### config.mk
export PLATFORM = ihp-sg13g2
export DESIGN_NAME = mem_port_arbiter
export DESIGN_NICKNAME = d
export VERILOG_FILES = /design/src/rtl/mem_port_arbiter_pkg.sv /design/src/rtl/mem_port_arbiter_rr_pick2.sv /design/src/rtl/mem_port_arbiter.sv
export SDC_FILE = /design/constraint.sdc
export NUM_CORES = 1
export LEC_CHECK = 0
export BUFFER_PORTS_ARGS = -buffer_cell sg13g2_buf_2
export CAP_MARGIN = 20
export CORE_UTILIZATION = 44
export DETAILED_ROUTE_END_ITERATION = 16
export PLACE_DENSITY = 0.81
export SYNTH_ARGS = -nofsm -noshare
export SYNTH_HDL_FRONTEND = slang
export SYNTH_HIERARCHICAL = 1
export SYNTH_SLANG_ARGS = --single-unit
### constraint.sdc
create_clock -name clk -period 2.23 [get_ports clk]
set_clock_uncertainty 0.1 [all_clocks]
set_input_delay 0.223 -clock clk [delete_from_list [all_inputs] [get_ports clk]]
set_output_delay 0.223 -clock clk [all_outputs]
set_load 0.02 [all_outputs]
### src/rtl/mem_port_arbiter_pkg.sv
// Shared types and constants for the two-port memory arbiter:
// FSM state encoding, one-hot owner values and port indices.
package mem_port_arbiter_pkg;

  typedef enum logic {
    ST_IDLE = 1'b0,
    ST_BUSY = 1'b1
  } state_t;

  localparam logic [1:0] OWN_NONE = 2'b00;
  localparam logic [1:0] OWN_P0   = 2'b01;
  localparam logic [1:0] OWN_P1   = 2'b10;

  localparam int PORT_P0 = 0;
  localparam int PORT_P1 = 1;

endpackage

### src/rtl/mem_port_arbiter_rr_pick2.sv
// Two-requester picker: turns req[1:0] into a one-hot grant.
// With ARB_ROUND_ROBIN_EN defined, ties go to the port named by ptr;
// otherwise ties always go to P1 and there is no pointer input.
module rr_pick2 (
  input  logic [1:0] req,
`ifdef ARB_ROUND_ROBIN_EN
  input  logic       ptr,
`endif
  output logic [1:0] grant
);
  import mem_port_arbiter_pkg::*;

  // Resolve a single winner; a lone requester always wins
  always_comb begin
    grant = OWN_NONE;
    if (req[PORT_P0] && req[PORT_P1]) begin
`ifdef ARB_ROUND_ROBIN_EN
      grant = ptr ? OWN_P1 : OWN_P0;
`else
      grant = OWN_P1;
`endif
    end else if (req[PORT_P1]) begin
      grant = OWN_P1;
    end else if (req[PORT_P0]) begin
      grant = OWN_P0;
    end
  end

endmodule

### src/rtl/mem_port_arbiter.sv
// Arbiter sharing one memory port between the I-cache (P0) and D-cache (P1).
// One transaction at a time; the grant is held until the memory completion
// pulse, which is routed back only to the owner. On completion the other port,
// if waiting, is granted on the same edge. A watchdog aborts a transaction
// after TIMEOUT_CYCLES busy cycles (0 disables it) and sets a sticky flag.
// Build option: ARB_ROUND_ROBIN_EN selects round-robin tie-breaking;
// without it P1 has fixed priority.
module mem_port_arbiter #(
  parameter int ADDR_W         = 32,
  parameter int DATA_W         = 32,
  parameter int TIMEOUT_CYCLES = 64
) (
  input  logic              clk,
  input  logic              rst,
  input  logic [ADDR_W-1:0] p0_req_addr,
  input  logic              p0_req_valid,
  output logic [DATA_W-1:0] p0_res_data,
  output logic              p0_res_valid,
  input  logic [ADDR_W-1:0] p1_req_addr,
  input  logic [DATA_W-1:0] p1_req_data,
  input  logic              p1_req_wen,
  input  logic              p1_req_valid,
  output logic [DATA_W-1:0] p1_res_data,
  output logic              p1_res_valid,
  output logic [ADDR_W-1:0] mem_req_addr,
  output logic [DATA_W-1:0] mem_req_data,
  output logic              mem_req_wen,
  output logic              mem_req_valid,
  input  logic [DATA_W-1:0] mem_res_data,
  input  logic              mem_res_valid,
  output logic [1:0]        owner,
  output logic              err_timeout
);
  import mem_port_arbiter_pkg::*;

  localparam int CNT_W = $clog2(TIMEOUT_CYCLES + 2);
  localparam logic [CNT_W-1:0] WD_LAST =
    (TIMEOUT_CYCLES > 0) ? CNT_W'(TIMEOUT_CYCLES - 1) : '0;

  state_t            state;
  logic [CNT_W-1:0]  wd_cnt;
  logic [1:0]        req;
  logic [1:0]        req_eff;
  logic [1:0]        grant;
  logic              done;
  logic              expire;
  logic              take;
  logic [ADDR_W-1:0] cap_addr;
  logic [DATA_W-1:0] cap_data;
  logic              cap_wen;

  // While busy the owner is masked so a completion hands straight over to the other port
  assign req     = {p1_req_valid, p0_req_valid};
  assign req_eff = (state == ST_BUSY) ? (req & ~owner) : req;

  assign done   = (state == ST_BUSY) && mem_res_valid;
  assign expire = (state == ST_BUSY) && !mem_res_valid &&
                  (TIMEOUT_CYCLES != 0) && (wd_cnt == WD_LAST);
  assign take   = (grant != OWN_NONE) && ((state == ST_IDLE) || done);

  // The I-cache never writes, so its data/wen are forced to zero
  assign cap_addr = grant[PORT_P1] ? p1_req_addr : p0_req_addr;
  assign cap_data = grant[PORT_P1] ? p1_req_data : '0;
  assign cap_wen  = grant[PORT_P1] & p1_req_wen;

  // Read data fans out to both caches; only the owner sees the valid pulse
  assign p0_res_data  = mem_res_data;
  assign p1_res_data  = mem_res_data;
  assign p0_res_valid = owner[PORT_P0] & mem_res_valid;
  assign p1_res_valid = owner[PORT_P1] & mem_res_valid;

`ifdef ARB_ROUND_ROBIN_EN
  logic rr_ptr;

  // After each grant, favour the port that did not get it
  always_ff @(posedge clk or posedge rst) begin
    if (rst) begin
      rr_ptr <= 1'b0;
    end else if (take) begin
      rr_ptr <= grant[PORT_P0];
    end
  end
`endif

  rr_pick2 u_pick (
    .req   (req_eff),
`ifdef ARB_ROUND_ROBIN_EN
    .ptr   (rr_ptr),
`endif
    .grant (grant)
  );

  // Grant / hold / release FSM with registered memory request and watchdog
  always_ff @(posedge clk or posedge rst) begin
    if (rst) begin
      state         <= ST_IDLE;
      owner         <= OWN_NONE;
      mem_req_addr  <= '0;
      mem_req_data  <= '0;
      mem_req_wen   <= 1'b0;
      mem_req_valid <= 1'b0;
      wd_cnt        <= '0;
      err_timeout   <= 1'b0;
    end else begin
      if (take) begin
        state         <= ST_BUSY;
        owner         <= grant;
        mem_req_addr  <= cap_addr;
        mem_req_data  <= cap_data;
        mem_req_wen   <= cap_wen;
        mem_req_valid <= 1'b1;
        wd_cnt        <= '0;
      end else if (done || expire) begin
        state         <= ST_IDLE;
        owner         <= OWN_NONE;
        mem_req_wen   <= 1'b0;
        mem_req_valid <= 1'b0;
      end else if (state == ST_BUSY) begin
        wd_cnt <= wd_cnt + 1'b1;
      end
      if (expire) begin
        err_timeout <= 1'b1;
      end
    end
  end

endmodule

==> summary.txt, run 1 <==
Area contributors post-synth - dfrbpq_1 (55%), buf_1 (7.6%), a21oi_1 (5.6%), a22oi_1 (5.3%), o21ai_1 (5.1%)
# hold bufs at CTS - 36
layout cell share with drive strength beyond 1 - 0.3251
CTS Sinks - 76
fin. max-slew vios - 0
CTS tree - built
Starting DRT DRC Count - 174
Worst Tran Pin Value - 0.2864 ns
NetSw - 1654 µW
initial antenna violation count - 0
Final Hold Violating Endpoints - 0
failing checks - max-fanout violations
Leak Pwr - 0.4427 µW
Sw Ratio - 0.2954
die height - 159.2 µm
combinational power share - 0.321
status - finished with violations
Mapped Avg Cell Area - 16.44 µm²
setup TNS - 0 ns
Post-Syn Nets - 547
Worst Setup Start Kind - register
crit path capture type - register
Area Overhead vs Synth - 31.59%
n_taps - 0
root cell of the clock tree - buf_4
VDD IR max - 9795 µV
most common cell in the netlist - dfrbpq_1
CORE AREA - 14980 µm²
DP HPWL - 12680 µm
Avg WL per Cell - 27.37 µm
Final min period - 1.736 ns
Tcrit/Tclk final - 0.7784
DR vias - 3455
synthesis-stage register bit count - 76
Min Hold Slack - 0.01218 ns
Ant. Diodes - 0
setup slack, reg-to-reg - 0.49 ns
Power Density - 626.7 nW/µm²
synthesized area - 6789 µm²
Initial Util - 0.4532
sequential share of power - 0.519
GRT Total Usage - 0.08577
drc violations - 0
final wirelength - 16670 µm
max-fanout violation count - 1
worst endpoint required time - 2.34 ns
worst hold path class - in -> reg
Top Ports - 269
Int Pwr - 3945 µW
# setup viols final - 0
1st-pass router iterations - 4
Worst EP arrival - 1.84 ns
routability cong. - 0.5711
yosys warns - 4
die area - 25350 µm²
Clock Latency Late Sink - 0.33 ns
grt ovf - 0
CTS Buffer Depth - 2
worst-case headroom to the max-slew limit - 0.8858
RSZ-0062 raised after global routing - false
number of I/O port buffers - 172
Rows - 32
Main synth FF type - dfrbpq_1
post-CTS sizing - 0
Vias/cell - 5.673
Die Wd - 159.2 µm
CP max FO - 8
cell taking the most area after synthesis - dfrbpq_1
Distinct cells, synth - 26
Max Freq - 576.1 MHz
post-route ant nets - 0
largest net degree at the start of global routing - 17
Syn Inst Count - 413
share of the synthesized area in the top cell type - 0.5485
number of global-route vias before repair - 3563
Max-Cap Viols - 0
Filler Cells Inserted - 808
Clock power frac - 0.160
register area share after synthesis - 0.5485
Clock transition at path regs - 0.03 ns
synth cell count leaders - dfrbpq_1 (76), buf_1 (71), a21oi_1 (42)
Nets - 741
CTS Buf Count - 17
CP Class - reg -> reg
first-pass GRT wire length - 24720 µm
htree depth - 4
post-CTS setup buffer count - 0
## per-stage QoR
stage | std cells | total power, µW | setup slack, ns | utilization | instance area, µm²
global route | 609 | 5867 | 0.3537 | 0.5964 | 8934
finish | 609 | 5599 | 0.4943 | 0.5964 | 8934
detailed placement | 544 | 4651 | 0.4467 | 0.5208 | 7802
CTS | 601 | 5596 | 0.4975 | 0.5877 | 8803
global placement | 544 | 4595 | 0.5116 | 0.5208 | 7802
floorplan | 413 | 4122 | 0.3780 | - | 6789
## state kept, by name, indices dropped and copies added (netlist names)
signal,cells
err_timeout,1
mem_req_data,32
state,1
mem_req_wen,1
mem_req_addr,32
wd_cnt,7
owner,2
## critical path, stage by stage (launching register included)
cell	delay, ns
dfrbpq_1	0.19
buf_1	0.19
a21oi_1	0.10
nor2b_2	0.11
nor2_1	0.19
or2_2	0.19
buf_1	0.16
buf_1	0.19
a22oi_1	0.13
inv_1	0.06
## final timing paths
check | startpoint | to | depth (start not counted)
max in group asynchronous | rst | wd_cnt[4]$_DFFE_PP0P_ | 4
min in group asynchronous | rst | mem_req_data[22]$_DFFE_PP0P_ | 2
max reg2reg | state$_DFFE_PP0P_ | mem_req_data[9]$_DFFE_PP0P_ | 9
min reg2reg | err_timeout$_DFFE_PP0P_ | err_timeout$_DFFE_PP0P_ | 2
max | state$_DFFE_PP0P_ | mem_req_data[9]$_DFFE_PP0P_ | 9
min | p0_req_addr[19] | mem_req_addr[19]$_DFFE_PP0P_ | 3
## layer usage
layer / track usage / up-vias / wire (µm)
Metal1: - / 1747 / -
Metal2: 0.2382 / 1622 / 9607
Metal3: 0.1186 / 84 / 6459
Metal4: 0.001066 / 2 / 600
Metal5: 0 / - / 0
## placed cells by master, fill, tap and decap left out, types with 7 or more instances in the layout
cell	n
nand2_1	36
dlygate4sd3_1	44
dfrbpq_1	76
a21oi_1	42
buf_2	173
nor2_1	7
buf_1	44
o21ai_1	38
inv_1	42
buf_8	16
and2_1	35
a22oi_1	33
## power groups by stage
stage                     sequential [µW]  combinational, µW  clock, µW
after global routing                 2950               1950        965
after floorplan                      3220                900          0
after detailed placement             2920               1740          0
after global placement               2900               1690          0
after CTS                            2900               1780        915
final                                2900               1800        896
## area by class of cell
type / instances / area, µm² / area share
inverter: 39 / 214.1 / 0.02396
timing repair buffer: 261 / 2607 / 0.2918
clock buffer: 17 / 391.9 / 0.04387
sequential: 76 / 3723 / 0.4167
multi-input combinational: 212 / 1976 / 0.2212
clock inverter: 4 / 21.77 / 0.002437
## logic make-up after synthesis
logic type / Yosys count / synth area share
and+or+nand+nor: 94 / 0.1203
AOI/OAI and AO/OA: 116 / 0.1653
muxes: 2 / 0.005346
DFF: 76 / 0.5485
buffers and inverters: 125 / 0.1606
(Power assumes the default switching activity.)
==> inputs of run 2 (changes only) <==
- ABC_AREA: default -> 1
- CORE_UTILIZATION: 44 -> 45
- PLACE_DENSITY: 0.81 -> 0.83
- clock period: 2.23 -> 1.8 ns (I/O delays scaled with it)
==> run 2 against run 1 <==
The flow still finishes with violations (max-fanout violations). Sequential cell count did not move. Utilization rose by 4.1 points. Via count rose by 11%. Synthesized area rose by 1.3%. Combinational power rose by 22%. Register-to-register slack got worse by 0.32 ns. Non-clock buffer count rose by 23. Power rose by 22%. Largest power group unchanged.
==> summary.txt, run 2 <==
Starting DRT DRC Count - 255
GRT Total Usage - 0.1008
Top Ports - 269
Max-Cap Viols - 0
fin. max-slew vios - 0
post-route ant nets - 0
register area share after synthesis - 0.5411
worst endpoint required time - 1.91 ns
synthesized area - 6880 µm²
post-CTS setup buffer count - 0
final wirelength - 18870 µm
post-synthesis simple-gate area fraction - 0.1725
CORE AREA - 14920 µm²
most frequent cells in the layout - buf_2 (173), dfrbpq_1 (76), o21ai_1 (66), dlygate4sd3_1 (65), nand2_1 (50)
n_taps - 0
Mapped Avg Cell Area - 15.02 µm²
DR vias - 3841
pre-CTS setup slack - 0.2966 ns
status - finished with violations
Reg2Reg Depth - 8
max-fanout violation count - 1
Distinct cells, synth - 19
largest family of logic cells by synthesized area - simple AND/OR/NAND/NOR gates
Syn Inst Count - 458
Clock transition at path regs - 0.03 ns
post-synthesis mux area share - 0
Main synth FF type - dfrbpq_1
setup TNS - 0 ns
Tcrit/Tclk final - 0.9016
htree depth - 4
failing checks - max-fanout violations
Final Hold Violating Endpoints - 0
biggest regs - mem_req_addr x32, mem_req_data x32, wd_cnt x7
CTS Buf Count - 17
DP HPWL - 13530 µm
synth cell count leaders - dfrbpq_1 (76), buf_1 (75), o21ai_1 (66)
Hold Path End - mem_req_addr[14]$_DFFE_PP0P_
Avg WL per Cell - 27.91 µm
Final min period - 1.623 ns
number of I/O port buffers - 172
final instance area - 9506 µm²
final setup margin - 0.1771 ns
routability cong. - 0.5968
Worst Tran Pin Value - 0.3553 ns
most common cell in the netlist - dfrbpq_1
# hold bufs at CTS - 65
layout cell share with drive strength beyond 1 - 0.3003
Max Freq - 616.2 MHz
worst-case headroom to the max-slew limit - 0.8583
die area - 25170 µm²
Die Wd - 158.7 µm
Leak Pwr - 0.4239 µW
Initial Util - 0.4611
number of global-route vias before repair - 3870
crit path capture type - register
CP max FO - 7
Cells on Worst Hold Path - 4
RSZ-0062 raised after global routing - false
xor/xnor share of the synthesized area - 0.002110
Power Density - 718.1 nW/µm²
dpl cell area - 8031 µm²
Area contributors post-synth - dfrbpq_1 (54%), o21ai_1 (8.7%), buf_1 (7.9%), nand2_1 (5.3%), a21oi_1 (4.5%)
Worst Setup Start Kind - register
Compound-Gate Fraction of Synth Area - 0.1340
drc violations - 0
first-pass GRT wire length - 28560 µm
Ant. Diodes - 0
initial antenna violation count - 0
post-CTS sizing - 0
grt ovf - 0
yosys warns - 4
Worst EP arrival - 1.73 ns
worst flop-to-flop path startpoint - state$_DFFE_PP0P_
Clock Latency Late Sink - 0.33 ns
cell taking the most area after synthesis - dfrbpq_1
CTS tree - built
FF-to-FF End - mem_req_addr[3]$_DFFE_PP0P_
root cell of the clock tree - buf_4
Post-Syn Nets - 592
VDD IR max - 10030 µV
Area Overhead vs Synth - 38.16%
Rows - 32
Vias/cell - 5.682
synthesis-stage register bit count - 76
Nets - 808
CP Class - reg -> reg
hold wc startpoint - p0_req_addr[14]
setup slack, reg-to-reg - 0.18 ns
# setup viols final - 0
die height - 158.7 µm
commonest non-fill, non-tap cell in the layout - buf_2
largest net degree at the start of global routing - 17
share of the synthesized area in the top cell type - 0.5411
CTS Sinks - 76
CTS Buffer Depth - 2
1st-pass router iterations - 4
worst hold path class - in -> reg
==> run 2: metal layers <==
| layer | wire length [µm] | GRT usage | vias up |
|---|---|---|---|
| Metal2 | 9750 | 0.2562 | 1794 |
| Metal5 | 7 | 0 | - |
| Metal1 | - | - | 1898 |
| Metal3 | 8325 | 0.1525 | 147 |
| Metal4 | 787 | 0.007668 | 2 |
==> run 2: logic make-up after synthesis <==
kind of cell           after synthesis
AO/OA/AOI/OAI                      101
XOR/XNOR                             1
buffers and inverters              137
flip-flops                          76
AND/OR/NAND/NOR                    143
==> run 2: final cells by class <==
| type | instances | area [µm²] |
|---|---|---|
| fill | 710 | 5416 |
| sequential | 76 | 3723 |
| timing repair buffer | 284 | 2965 |
| multi-input combinational | 245 | 2123 |
| clock buffer | 17 | 391.9 |
| inverter | 50 | 281.2 |
| clock inverter | 4 | 21.77 |
==> run 2: how the worst max path moves through the flow <==
stage	start	endpoint	slack (ns)	cells past startpoint
after floorplan	state$_DFFE_PP0P_	mem_req_addr[10]$_DFFE_PP0P_	0.57	8
after global placement	p1_req_valid	mem_req_data[6]$_DFFE_PP0P_	0.40	10
after detailed placement	p1_req_valid	mem_req_addr[22]$_DFFE_PP0P_	0.30	11
after CTS	state$_DFFE_PP0P_	mem_req_addr[3]$_DFFE_PP0P_	0.18	8
after global routing	state$_DFFE_PP0P_	mem_req_addr[3]$_DFFE_PP0P_	0.04	8
final	state$_DFFE_PP0P_	mem_req_addr[3]$_DFFE_PP0P_	0.18	8
==> run 2: stage by stage <==
stage / total power [µW] / utilization / hold WS, ns / cells
finish: 6826 / 0.6370 / 0.01627 / 676
global route: 7158 / 0.6370 / 0.004247 / 676
CTS: 6793 / 0.6370 / 0.0003831 / 676
detailed placement: 5574 / 0.5382 / 0.1774 / 590
global placement: 5469 / 0.5382 / 0.1764 / 590
floorplan: 4786 / - / 0.1794 / 458
==> run 2: critical path: stages, from the launching register on <==
cell and delay, ns:
dfrbpq_1 0.23, a21oi_1 0.12, inv_1 0.09, buf_1 0.18, buf_1 0.20, nand2b_1 0.08, o21ai_1 0.04, dlygate4sd3_1 0.39
a21oi_1 0.06
==> run 2: report_power, final <==
group | switching (µW) | internal [µW] | total (µW)
clock | 433 | 675 | 1110
sequential | 270 | 3240 | 3520
combinational | 1360 | 842 | 2200
total | 2060 | 4760 | 6830
==> inputs of run 3 (changes only) <==
- SYNTH_HIERARCHICAL: 1 -> default
==> run 3 against run 2 <==
Critical path depth increased by 1. Non-clock buffer count up 7. The flow still finishes with violations (max-fanout violations). Sequential share of layout area down 0.65 points. Critical endpoint is now mem_req_addr[10]$_DFFE_PP0P_. Die area is 0.53% lower.
==> summary.txt, run 3 <==
Int Pwr - 4272 µW
pre-CTS setup slack - 0.2595 ns
worst-case headroom to the max-slew limit - 0.8027
CTS Buffer Depth - 2
Worst Setup Start Kind - register
most common cell in the netlist - buf_1
CP peak stage delay - 0.40 ns
yosys warns - 1
layout cell share with drive strength beyond 1 - 0.2981
Worst Tran Pin Value - 0.4947 ns
DR vias - 3770
worst hold path class - in -> reg
Area Overhead vs Synth - 41.48%
final instance area - 9667 µm²
worst-path cell chain - nand2_1, nand2_1, buf_1, buf_1, buf_2, nand2b_1, o21ai_1, dlygate4sd3_1, a21oi_1
initial antenna violation count - 0
Power Density - 603.4 nW/µm²
Nets - 813
Top Ports - 269
cell taking the most area after synthesis - dfrbpq_1
Reg2Reg Depth - 9
grt Metal4 use - 0.002749
number of I/O port buffers - 172
CTS Sinks - 76
status - finished with violations
die area - 25040 µm²
commonest non-fill, non-tap cell in the layout - buf_2
synthesis-stage register bit count - 76
post-route ant nets - 0
drc violations - 0
setup TNS - 0 ns
DP HPWL - 12860 µm
synth cell count leaders - buf_1 (77), dfrbpq_1 (76), o21ai_1 (64)
register area share after synthesis - 0.5449
1st-pass router iterations - 4
combinational power share - 0.273
Die Wd - 158.2 µm
post-CTS setup buffer count - 0
Final min period - 1.640 ns
first-pass GRT wire length - 26940 µm
Ant. Diodes - 0
n_taps - 0
final core utilization - 0.6504
dpl cell area - 8025 µm²
Metal4 WL - 750 µm
grt ovf - 0
Avg WL per Cell - 27.18 µm
# setup viols final - 0
Metal3 WL - 7892 µm
Post-Syn Nets - 590
VDD IR max - 7542 µV
CORE AREA - 14860 µm²
die height - 158.2 µm
share of the synthesized area in the top cell type - 0.5449
CP Class - reg -> reg
fin. max-slew vios - 0
Vias/cell - 5.536
Sw Ratio - 0.2675
slowest CP cell - dlygate4sd3_1
CP max FO - 8
Max-Cap Viols - 0
worst endpoint required time - 1.91 ns
Mapped Avg Cell Area - 14.98 µm²
Cells on Worst Hold Path - 4
Syn Inst Count - 456
routability cong. - 0.5861
Distinct cells, synth - 22
Main synth FF type - dfrbpq_1
failing checks - max-fanout violations
CTS tree - built
Metal3 global-route usage - 0.1438
crit path capture type - register
number of global-route vias before repair - 3814
Leak Pwr - 0.4163 µW
GRT busiest layer - Metal2
sequential share of power - 0.538
final setup margin - 0.1604 ns
GRT Metal2 Usage - 0.2534
most frequent cells in the layout - buf_2 (176), dfrbpq_1 (76), dlygate4sd3_1 (75), o21ai_1 (64), nand2_1 (49)
root cell of the clock tree - buf_4
Clock transition at path regs - 0.03 ns
WL Metal2 - 9865 µm
Worst EP arrival - 1.75 ns
Rows - 32
Final Hold Violating Endpoints - 0
largest net degree at the start of global routing - 17
Starting DRT DRC Count - 219
Clock Latency Late Sink - 0.33 ns
biggest regs - mem_req_addr x32, mem_req_data x32, wd_cnt x7
Max Freq - 609.9 MHz
synthesized area - 6833 µm²
Area contributors post-synth - dfrbpq_1 (54%), o21ai_1 (8.5%), buf_1 (8.2%), nand2_1 (5.2%), a21oi_1 (4.5%)
RSZ-0062 raised after global routing - false
final wirelength - 18510 µm
NetSw - 1561 µW
Clock power frac - 0.189
GRT Total Usage - 0.09685
max-fanout violation count - 1
CTS Buf Count - 17
Tcrit/Tclk final - 0.9109
htree depth - 4
Initial Util - 0.4597
-- run 3: changes by cell type in the layout (fill, tap and decap cells not counted), sizes merged, moves of 2 or more --
cell / delta
o21ai: -2
buf: -3
inv: -5
dlygate4sd3: +10
-- run 3: worst paths after layout --
check,endpoint,slack [ns],from
worst max-delay path,mem_req_addr[10]$_DFFE_PP0P_,0.16,mem_req_valid$_DFFE_PP0P_
worst min-delay path,mem_req_addr[1]$_DFFE_PP0P_,0.01,p0_req_addr[1]
worst max register to register,mem_req_addr[10]$_DFFE_PP0P_,0.16,mem_req_valid$_DFFE_PP0P_
worst min register to register,err_timeout$_DFFE_PP0P_,0.19,err_timeout$_DFFE_PP0P_
max in group asynchronous,mem_req_data[13]$_DFFE_PP0P_,1.09,rst
min in group asynchronous,mem_req_addr[29]$_DFFE_PP0P_,0.15,rst
-- run 3: cells by family (layout without fill, tap and decap cells) --
logic type,Yosys count,count (layout),synth area share
flip-flops,76,76,0.5449
XOR/XNOR,3,3,0.006373
AO/OA/AOI/OAI,98,98,0.1301
AND/OR/NAND/NOR,147,147,0.1792
buffers and inverters,132,357,0.1394
-- run 3: area by class of cell --
| class | instances | area [µm²] |
|---|---|---|
| Timing Repair Buffer | 291 | 3112 |
| Clock buffer | 17 | 391.9 |
| Clock inverter | 4 | 21.77 |
| Sequential cell | 76 | 3723 |
| Fill cell | 682 | 5196 |
| Multi-Input combinational cell | 248 | 2157 |
| Inverter | 45 | 261.3 |
-- run 3: layer usage --
layer	vias up	part of all wire
Metal1	1909	-
Metal2	1740	0.53
Metal3	121	0.43
Metal4	0	0.041
Metal5	-	0
-- run 3: critical path: cells and delay by family (launching register included) --
| family | cells | cell delay (ns) |
|---|---|---|
| buffers and inverters | 4 | 0.89 |
| DFF | 1 | 0.22 |
| and+or+nand+nor | 3 | 0.19 |
| AOI/OAI and AO/OA | 2 | 0.11 |
-- run 3: power groups by stage --
stage	registers [µW]	logic, µW	clock network (µW)
after global placement	3140	1420	0
after floorplan	3410	605	0
after global routing	3180	1720	1200
after detailed placement	3140	1470	0
final	3140	1590	1100
after CTS	3130	1560	1130
-- run 3: through the flow --
step	total power, µW	hold WS, ns	std cells
CTS	5824	0.001038	676
floorplan	4014	0.1794	456
global route	6107	0.001537	681
detailed placement	4610	0.1764	585
global placement	4560	0.1752	585
finish	5833	0.01399	681
-- run 3: timing repair --
action | CTS | global route
hold buffers | 70 | 5
hold endpoints to repair | 63 | 5
setup endpoints to repair | 0 | 2
gates resized for setup | 0 | 2
